**src/rtl/queen_solution_receiver_pkg.sv**
```systemverilog
// Shared constants for the 8-queen solution receiver: board geometry,
// FSM state encodings, pair-walk limits and a one-hot helper.
package queen_solution_receiver_pkg;

  localparam int N_ROWS = 8;
  localparam int ROW_W  = 3;
  localparam int PTR_W  = 4;

  // row_ptr value once all eight rows have been captured
  localparam logic [PTR_W-1:0] PTR_FULL = 4'd8;

  localparam logic [1:0] ST_IDLE  = 2'd0;
  localparam logic [1:0] ST_RECV  = 2'd1;
  localparam logic [1:0] ST_CHECK = 2'd2;
  localparam logic [1:0] ST_DONE  = 2'd3;

  // Pair walk runs (0,1),(0,2)..(0,7),(1,2)..(6,7)
  localparam logic [ROW_W-1:0] PAIR_I_FIRST = 3'd0;
  localparam logic [ROW_W-1:0] PAIR_J_FIRST = 3'd1;
  localparam logic [ROW_W-1:0] PAIR_I_LAST  = 3'd6;
  localparam logic [ROW_W-1:0] PAIR_J_LAST  = 3'd7;

  function automatic logic is_onehot(input logic [7:0] v);
    return $onehot(v);
  endfunction

endpackage

```
**src/rtl/queen_solution_receiver_onehot_to_column.sv**
```systemverilog
// Converts one captured row byte to its queen column index and flags
// whether the byte really holds exactly one queen.
module onehot_to_column
  import queen_solution_receiver_pkg::*;
(
  input  logic [7:0]       row,
  output logic [ROW_W-1:0] col,
  output logic             onehot_ok
);

  // Priority encode; only meaningful when onehot_ok is set
  always_comb begin
    col = '0;
    for (int k = 0; k < 8; k++) begin
      if (row[k]) col = 3'(k);
    end
  end

  assign onehot_ok = is_onehot(row);

endmodule

```
**src/rtl/queen_solution_receiver.sv**
```systemverilog
// Self-check sink for the 8-queen solver: captures one 8-row board, then
// re-verifies it (rows one-hot, no shared column, no shared diagonal) by
// walking every row pair once, exiting early on the first failing pair.
module queen_solution_receiver
  import queen_solution_receiver_pkg::*;
#(
  parameter int CNT_W = 8
) (
  input  logic             clk,
  input  logic             reset,
  input  logic             sol_start,
  input  logic             in_valid,
  input  logic [7:0]       in_bus,
  output logic             busy,
  output logic             done,
  output logic             board_ok,
  output logic [ROW_W-1:0] fail_row_a,
  output logic [ROW_W-1:0] fail_row_b,
  output logic [CNT_W-1:0] sol_count,
  input  logic [ROW_W-1:0] rd_row,
  output logic [7:0]       rd_data
);

  logic [1:0]             state_reg;
  logic [PTR_W-1:0]       row_ptr_reg;
  logic [ROW_W-1:0]       pair_i_reg;
  logic [ROW_W-1:0]       pair_j_reg;
  logic                   onehot_err_reg;
  logic [ROW_W-1:0]       err_row_reg;
  logic                   board_ok_reg;
  logic [ROW_W-1:0]       fail_a_reg;
  logic [ROW_W-1:0]       fail_b_reg;
  logic [CNT_W-1:0]       sol_count_reg;
  logic [N_ROWS-1:0][7:0] row_mem;

  logic             start_ok;
  logic             accept;
  logic [ROW_W-1:0] wr_idx;

  // sol_start restarts capture in every state except CHECK; a beat arriving
  // together with sol_start is row 0
  assign start_ok = sol_start && (state_reg != ST_CHECK);
  assign accept   = in_valid && (start_ok || (state_reg == ST_RECV && row_ptr_reg < PTR_FULL));
  assign wr_idx   = start_ok ? '0 : row_ptr_reg[ROW_W-1:0];

  genvar gi;
  generate
    for (gi = 0; gi < N_ROWS; gi++) begin : g_row
      logic [7:0] row_reg;
      // Capture this row when the accepted beat is addressed to it
      always_ff @(posedge clk) begin
        if (reset) row_reg <= '0;
        else if (accept && wr_idx == 3'(gi)) row_reg <= in_bus;
      end
      assign row_mem[gi] = row_reg;
    end
  endgenerate

  // Pair check datapath for the current (i,j)
  logic [ROW_W-1:0]  col_i, col_j;
  logic              ok_i, ok_j;
  logic signed [3:0] col_diff;
  logic [3:0]        col_abs;
  logic [3:0]        row_diff;
  logic              pair_fail;

  onehot_to_column u_col_i (.row(row_mem[pair_i_reg]), .col(col_i), .onehot_ok(ok_i));
  onehot_to_column u_col_j (.row(row_mem[pair_j_reg]), .col(col_j), .onehot_ok(ok_j));

  // 4-bit signed difference so that e.g. 0-7 does not wrap into range
  assign col_diff  = $signed({1'b0, col_i}) - $signed({1'b0, col_j});
  assign col_abs   = col_diff[3] ? 4'(-col_diff) : 4'(col_diff);
  assign row_diff  = {1'b0, pair_j_reg} - {1'b0, pair_i_reg};
  assign pair_fail = ok_i && ok_j && ((col_i == col_j) || (col_abs == row_diff));

  // Control FSM, one-hot error latch, verdict and saturating counter
  always_ff @(posedge clk) begin
    if (reset) begin
      state_reg      <= ST_IDLE;
      row_ptr_reg    <= '0;
      pair_i_reg     <= PAIR_I_FIRST;
      pair_j_reg     <= PAIR_J_FIRST;
      onehot_err_reg <= 1'b0;
      err_row_reg    <= '0;
      board_ok_reg   <= 1'b0;
      fail_a_reg     <= '0;
      fail_b_reg     <= '0;
      sol_count_reg  <= '0;
    end else begin
      if (state_reg == ST_DONE && board_ok_reg && sol_count_reg != '1)
        sol_count_reg <= sol_count_reg + 1'b1;

      if (start_ok) begin
        state_reg      <= ST_RECV;
        board_ok_reg   <= 1'b0;
        fail_a_reg     <= '0;
        fail_b_reg     <= '0;
        row_ptr_reg    <= in_valid ? 4'd1 : 4'd0;
        onehot_err_reg <= in_valid && !is_onehot(in_bus);
        err_row_reg    <= '0;
      end else begin
        case (state_reg)
          ST_IDLE: state_reg <= ST_IDLE;
          ST_RECV: begin
            if (row_ptr_reg == PTR_FULL) begin
              state_reg  <= ST_CHECK;
              pair_i_reg <= PAIR_I_FIRST;
              pair_j_reg <= PAIR_J_FIRST;
            end else if (accept) begin
              row_ptr_reg <= row_ptr_reg + 4'd1;
              if (!onehot_err_reg && !is_onehot(in_bus)) begin
                onehot_err_reg <= 1'b1;
                err_row_reg    <= row_ptr_reg[ROW_W-1:0];
              end
            end
          end
          ST_CHECK: begin
            if (onehot_err_reg) begin
              state_reg  <= ST_DONE;
              fail_a_reg <= err_row_reg;
              fail_b_reg <= err_row_reg;
            end else if (pair_fail) begin
              state_reg  <= ST_DONE;
              fail_a_reg <= pair_i_reg;
              fail_b_reg <= pair_j_reg;
            end else if (pair_i_reg == PAIR_I_LAST && pair_j_reg == PAIR_J_LAST) begin
              state_reg    <= ST_DONE;
              board_ok_reg <= 1'b1;
            end else if (pair_j_reg == PAIR_J_LAST) begin
              pair_i_reg <= pair_i_reg + 3'd1;
              pair_j_reg <= pair_i_reg + 3'd2;
            end else begin
              pair_j_reg <= pair_j_reg + 3'd1;
            end
          end
          ST_DONE: state_reg <= ST_IDLE;
          default: state_reg <= ST_IDLE;
        endcase
      end
    end
  end

  assign busy       = (state_reg == ST_CHECK);
  assign done       = (state_reg == ST_DONE);
  assign board_ok   = board_ok_reg;
  assign fail_row_a = fail_a_reg;
  assign fail_row_b = fail_b_reg;
  assign sol_count  = sol_count_reg;
  assign rd_data    = row_mem[rd_row];

endmodule

```
**config.mk**
```make
export PLATFORM = asap7
export DESIGN_NAME = queen_solution_receiver
export DESIGN_NICKNAME = d
export VERILOG_FILES = /design/src/rtl/queen_solution_receiver_pkg.sv /design/src/rtl/queen_solution_receiver_onehot_to_column.sv /design/src/rtl/queen_solution_receiver.sv
export SDC_FILE = /design/constraint.sdc
export NUM_CORES = 1
export LEC_CHECK = 0
export BUFFER_PORTS_ARGS = -buffer_cell BUFx2_ASAP7_75t_R
export CAP_MARGIN = 40
export CELL_PAD_IN_SITES_DETAIL_PLACEMENT = 1
export CELL_PAD_IN_SITES_GLOBAL_PLACEMENT = 1
export CORE_MARGIN = 1.2
export CORE_UTILIZATION = 37
export CORNER = TC
export DETAILED_ROUTE_END_ITERATION = 16
export MAX_ROUTING_LAYER = M5
export PLACE_DENSITY_LB_ADDON = 0.1
export SYNTH_ARGS = -nofsm -noshare
export SYNTH_HDL_FRONTEND = slang
export SYNTH_SLANG_ARGS = --single-unit
```
**constraint.sdc**
```tcl
# times in ps, capacitances in fF
create_clock -name clk -period 670 [get_ports clk]
set_input_delay 33.5 -clock clk [delete_from_list [all_inputs] [get_ports clk]]
set_output_delay 33.5 -clock clk [all_outputs]
set_load 2 [all_outputs]
```
==> results of run 1 <==
worst max path at each step:
stage                          startpoint                         end  slack (ps)  depth (start not counted)
5_1_grt        pair_i_reg[0]$_SDFFE_PP0P_  fail_row_a[1]$_SDFFE_PP0P_           3                         16
2_1_floorplan  pair_i_reg[2]$_SDFFE_PP0P_  pair_j_reg[0]$_SDFFE_PP1P_          73                         16
3_5_place_dp   pair_i_reg[0]$_SDFFE_PP0P_  fail_row_a[0]$_SDFFE_PP0P_          28                         16
4_1_cts        pair_i_reg[0]$_SDFFE_PP0P_  fail_row_a[1]$_SDFFE_PP0P_          21                         16
3_3_place_gp   pair_i_reg[0]$_SDFFE_PP0P_  fail_row_b[0]$_SDFFE_PP0P_          35                         16
6_report       pair_i_reg[0]$_SDFFE_PP0P_  fail_row_a[1]$_SDFFE_PP0P_          18                         16
metal layers:
metal | track usage, % | vias to the layer above | share of wire, %
M7 | - | - | 0
M6 | - | 0 | 0
M5 | 1.43 | 0 | 1.5
M4 | 1.08 | 41 | 4.0
M3 | 16.3 | 292 | 47
M2 | 21.7 | 4551 | 48
M1 | - | 3048 | -
layout by cell type, fill, tap and decap left out, drive strengths merged:
cell type and instances:
MAJ 2, XOR2 5, OR3 58, AOI22 4
OR4 11, OA31 1, AOI21 11, NAND3 3
NOR2 17, AO32 1, OA21 24, NAND2 180
CKINVDC 3, OA211 168, NOR3 7, DFFHQN 95
FA 4, AO221 2, INV 92, OR2 10
AO22 7, XNOR2 13, AO211 4, OR5 2
OAI22 1, BUF 66, AO21 29, AND2 18
AND3 14, AOI211 11, OAI21 2, AOI221 1
AND4 9
repair_timing:
| item | in CTS | in global routing |
|---|---|---|
| hold buffers | 2 | 0 |
| endpoints found under the hold margin | 5 | 0 |
| gates resized for setup | 0 | 0 |
critical path: stages (launching register included):
cell and delay [ps]:
DFFHQNx2 86, BUFx6f 43, NAND2x1 13, OA211x2 39, OR3x1 36, AO211x2 28, AO221x1 34, OA211x2 43
INVx2 19, FAx1 47, XNOR2x2 46, OA21x2 19, OR5x1 50, AO21x2 39, BUFx3 41, NAND2x1 17
OA211x2 28
layout make-up:
class	instances	share of cell area, %
timing repair buffer	56	4.30
inverter	89	3.67
clock inverter	6	1.23
multi-input combinational	619	60.6
clock buffer	10	1.25
tap	122	3.29
sequential	95	25.7
per-stage QoR:
stage,setup slack (ps),hold slack (ps),utilization (%),instance area [µm²],cells
6_report,17.6,3.58,39.4,108,997
3_5_place_dp,28.4,64.9,38.4,105,979
5_1_grt,3.35,0.231,39.4,108,997
2_1_floorplan,72.9,52.9,-,103,875
4_1_cts,21.5,1.54,39.4,108,997
3_3_place_gp,35.2,62.4,38.4,105,978
logic make-up after synthesis:
| logic type | Yosys count | share of synthesized area, % |
|---|---|---|
| flip-flops | 95 | 26.8 |
| adder cells (fa/ha/maj) | 6 | 1.04 |
| AO/OA/AOI/OAI | 266 | 30.4 |
| XOR/XNOR | 18 | 2.79 |
| buffers and inverters | 161 | 9.95 |
| AND/OR/NAND/NOR | 329 | 29.0 |
power by group through the flow:
stage          Combinational (mW)  Sequential (mW)  Clock (mW)
2_1_floorplan              0.0579            0.179           0
3_3_place_gp               0.0638            0.181           0
3_5_place_dp               0.0652            0.181           0
4_1_cts                    0.0655            0.173       0.120
5_1_grt                    0.0686            0.173       0.124
6_report                   0.0652            0.173       0.118
==> impl_metrics.env, run 1 <==
export IMPL_outcome="finished clean"
export IMPL_m4_length_um=103
export IMPL_fp_row_count=61
export IMPL_timing_slew_headroom_pct=16.5
export IMPL_io_pins=40
export IMPL_cts_sinks=95
export IMPL_routedLengthm2_mm=1.22
export IMPL_fin_skew_ps=7.75
export IMPL_cts_setup_buffers=0
export IMPL_grt_max_degree=78
export IMPL_vias_per_cell=7.96
export IMPL_p_comb_share_pct=18.3
export IMPL_synth_common_cells="NAND2x1, OA211x2, DFFHQNx1"
export IMPL_syn_area_per_cell_um2=0.118
export IMPL_switching_share_pct=30.2
export IMPL_startpoint_type="flip-flop"
export IMPL_fp_dieW_um=19.1
export IMPL_yosysSeqAreaShare_pct=26.8
export IMPL_cts_htree_levels=3
export IMPL_synth_top_area_cell="DFFHQNx1"
export IMPL_fmax_mhz=1530
export IMPL_synth_area_um2=103
export IMPL_ys_warn_count=1
export IMPL_finalNetCount=889
export IMPL_leakage_nw=107
export IMPL_switching_power_mw=0.108
export IMPL_seq_power_share_pct=48.6
export IMPL_worst_r2r_endpoint="fail_row_a[1]$_SDFFE_PP0P_"
export IMPL_rsz0062_at_grt="no"
export IMPL_wl_mm=2.57
export IMPL_n_antenna_cell=0
export IMPL_drive_above_1_share_pct=37.7
export IMPL_worstSetupPathType="reg2reg"
export IMPL_core_um2=274
export IMPL_holdPathEnd="row_ptr_reg[0]$_SDFFE_PP0P_"
export IMPL_drc=0
export IMPL_synth_most_common_cell="NAND2x1"
export IMPL_clk_path_buf_depth=2
export IMPL_seqCellArea_um2=27.7
export IMPL_path_clk_slew_ps=39
export IMPL_intPower_mw=0.248
export IMPL_drt_iter0_markers=175
export IMPL_die_h_um=19.1
export IMPL_ant_nets=0
export IMPL_hold_path_class="in2reg"
export IMPL_holdPathStages=3
export IMPL_hold_viol=0
export IMPL_hold_start="reset"
export IMPL_setup_viol=0
export IMPL_die_area_um2=366
export IMPL_reg2reg_slack_ps=18
export IMPL_peakVddDrop_uv=1260
export IMPL_synth_cells=875
export IMPL_power_mw=0.356
export IMPL_end_kind="flip-flop"
export IMPL_drv_cap=0
export IMPL_ys_seq_elements=95
export IMPL_p_per_area_nw_per_um2=3290
export IMPL_synth_top_area_share_pct=26.8
export IMPL_hpwl_mm=1.99
export IMPL_fin_crit_ps=652
export IMPL_routedWlPerCell_um=2.58
export IMPL_io_buffer_count=39
export IMPL_synth_fp_nets=894
export IMPL_synthFlopType="DFFHQNx1"
export IMPL_largest_reg_flops=64
export IMPL_drt_pass1_iter_count=4
export IMPL_arrival_ps=709
export IMPL_r2r_start="pair_i_reg[0]$_SDFFE_PP0P_"
export IMPL_grtUsageTotal_pct=10.9
export IMPL_clk_latency_ps=71
export IMPL_fillers=1681
export IMPL_setup_tns_ps=0
export IMPL_synth_distinct_cells=40
export IMPL_place_congestion=0.614
export IMPL_cts_tree="built"
export IMPL_grt_pass1_vias=7277
export IMPL_initial_core_util_pct=37.8
export IMPL_fin_crit_sh_pct=97.4
export IMPL_ys_top_cells_by_area="DFFHQNx1, OA211x2, NAND2x1, OR3x1, BUFx2"
export IMPL_cts_buffers=9
export IMPL_area_delta_synth_final_pct=4.44
export IMPL_worstPathMaxFanout=32
export IMPL_required_ps=726
export IMPL_r2r_cells=16
export IMPL_cts_root_buf="BUFx4"
export IMPL_overflow=0
export IMPL_num_vias=7932
export IMPL_route_m3_wl_mm=1.21
export IMPL_async_flop_share_pct=0
export IMPL_finalMaxSlewViolations=0
export IMPL_worst_pin_slew_ps=267
export IMPL_multiInputGateArea_um2=65.5
export IMPL_clock_power_share_pct=33.1
export IMPL_grt_pass1_wl_mm=3.93
Note: power is estimated with default switching activity, not from simulation.
==> run 2, diff against run 1 <==
==> constraint.sdc (replaced) <==
# times in ps, capacitances in fF
create_clock -name clk -period 670 [get_ports clk]
set_input_delay 134 -clock clk [delete_from_list [all_inputs] [get_ports clk]]
set_output_delay 134 -clock clk [all_outputs]
set_load 2 [all_outputs]
==> impl_metrics.env, run 2 (synthesis results as in run 1) <==
export IMPL_outcome="finished clean"
export IMPL_num_vias=7830
export IMPL_path_depth=16
export IMPL_worst_pin_slew_ps=239
export IMPL_finalMaxSlewViolations=0
export IMPL_cp_slowest_stage_delay_ps=85
export IMPL_overflow=0
export IMPL_crit_top_cell="OA211x2"
export IMPL_die_area_um2=366
export IMPL_post_dp_cell_area_um2=105
export IMPL_reg2reg_slack_ps=20
export IMPL_drc=0
export IMPL_cts_hold_buf=0
export IMPL_hold_path_class="reg2reg"
export IMPL_io_buffer_count=39
export IMPL_worst_r2r_endpoint="fail_row_a[2]$_SDFFE_PP0P_"
export IMPL_cts_setup_buffers=0
export IMPL_cts_htree_levels=3
export IMPL_place_congestion=0.611
export IMPL_holdPathEnd="sol_count[5]$_SDFFE_PP0P_"
export IMPL_peakVddDrop_uv=1060
export IMPL_path_cells="BUFx6f, NAND2x1, OA211x2, OR3x1, AO211x2, AO221x1, OA211x2, INVx2, FAx1, XNOR2x2, OA21x2, OR5x1, AO21x2, BUFx3, NAND2x1, OA211x2"
export IMPL_startpoint_type="flip-flop"
export IMPL_drt_pass1_iter_count=4
export IMPL_r2r_start="pair_i_reg[0]$_SDFFE_PP0P_"
export IMPL_path_clk_slew_ps=37
export IMPL_clk_path_buf_depth=2
export IMPL_final_core_util_pct=39.3
export IMPL_initial_core_util_pct=37.8
export IMPL_required_ps=727
export IMPL_mostFrequentLayoutCells="NAND2x1, OA211x2, DFFHQNx1, INVx1, OR3x1"
export IMPL_arrival_ps=707
export IMPL_end_kind="flip-flop"
export IMPL_layout_commonest_cell="NAND2x1"
export IMPL_fin_area_um2=108
export IMPL_fmax_mhz=1540
export IMPL_crit_slowest_cell="DFFHQNx2"
export IMPL_grt_max_degree=78
export IMPL_ant_nets=0
export IMPL_leakage_nw=106
export IMPL_cts_sinks=95
export IMPL_critical_path_top_delay_family="compound AO/OA/AOI/OAI gates"
export IMPL_cts_tree="built"
export IMPL_setup_tns_ps=0
export IMPL_setup_viol=0
export IMPL_p_per_area_nw_per_um2=3200
export IMPL_core_um2=274
export IMPL_grt_pass1_wl_mm=3.95
export IMPL_hpwl_mm=1.99
export IMPL_fin_crit_sh_pct=97.0
export IMPL_hold_start="sol_count[5]$_SDFFE_PP0P_"
export IMPL_vias_per_cell=7.88
export IMPL_die_h_um=19.1
export IMPL_fp_dieW_um=19.1
export IMPL_cp_buffers_inverters=3
export IMPL_finalNetCount=886
export IMPL_cts_resized=0
export IMPL_worstSetupPathType="reg2reg"
export IMPL_wl_mm=2.56
export IMPL_fin_skew_ps=7.62
export IMPL_rsz0062_at_grt="no"
export IMPL_timing_slew_headroom_pct=25.4
export IMPL_io_pins=40
export IMPL_cts_root_buf="BUFx4"
export IMPL_hold_viol=0
export IMPL_fp_row_count=61
export IMPL_drv_cap=0
export IMPL_routedWlPerCell_um=2.57
export IMPL_largest_reg_flops=64
export IMPL_cts_buffers=9
export IMPL_worstPathMaxFanout=32
export IMPL_grtUsageTotal_pct=10.9
export IMPL_area_delta_synth_final_pct=3.95
export IMPL_clk_latency_ps=70
export IMPL_holdPathStages=1
export IMPL_drt_iter0_markers=301
export IMPL_grt_pass1_vias=7233
export IMPL_n_antenna_cell=0
export IMPL_fin_crit_ps=650
export IMPL_r2r_cells=16
export IMPL_drive_above_1_share_pct=37.5
-- run 2: changes by cell type in the layout (fill, tap and decap cells not counted), sizes merged --
cell | before | now
BUF | 66 | 63
-- run 2: per-stage QoR --
| step | std cells | setup WS (ps) | hold slack, ps | power [mW] |
|---|---|---|---|---|
| finish | 994 | 20.2 | 62.4 | 0.345 |
| global route | 994 | 1.37 | 66.0 | 0.354 |
| CTS | 994 | 25.3 | 63.9 | 0.346 |
| detailed placement | 978 | 23.6 | 63.5 | 0.246 |
| global placement | 977 | 35.7 | 62.4 | 0.244 |
| floorplan | 875 | 72.9 | 59.7 | 0.237 |
-- run 2: layer usage --
metal  global-route usage, %  routed length, µm
M4                      1.12                 92
M6                         -                  0
M3                      15.9               1170
M2                      22.2               1250
M7                         -                  0
M5                      1.33                 44
-- run 2: power breakdown --
| group | switching (mW) | internal [mW] | total, mW |
|---|---|---|---|
| clock | 0.0691 | 0.0376 | 0.107 |
| sequential | 0.00392 | 0.169 | 0.173 |
| combinational | 0.0329 | 0.0319 | 0.0649 |
-- run 2: area by class of cell --
class                           instances  area (µm²)
Tap cell                              122        3.56
Timing Repair Buffer                   53        4.36
Clock inverter                          6        1.34
Sequential cell                        95        27.7
Clock buffer                           10        1.12
Fill cell                            1679         166
Inverter                               89        3.97
Multi-Input combinational cell        619        65.5
-- run 2: worst max-delay path by stage --
stage,from,endpoint,slack (ps)
4_1_cts,pair_i_reg[0]$_SDFFE_PP0P_,fail_row_a[2]$_SDFFE_PP0P_,25
6_report,pair_i_reg[0]$_SDFFE_PP0P_,fail_row_a[2]$_SDFFE_PP0P_,20
3_3_place_gp,pair_i_reg[0]$_SDFFE_PP0P_,fail_row_b[0]$_SDFFE_PP0P_,36
3_5_place_dp,pair_i_reg[0]$_SDFFE_PP0P_,fail_row_a[0]$_SDFFE_PP0P_,24
5_1_grt,pair_i_reg[0]$_SDFFE_PP0P_,fail_row_a[2]$_SDFFE_PP0P_,1
2_1_floorplan,pair_i_reg[2]$_SDFFE_PP0P_,pair_j_reg[0]$_SDFFE_PP1P_,73
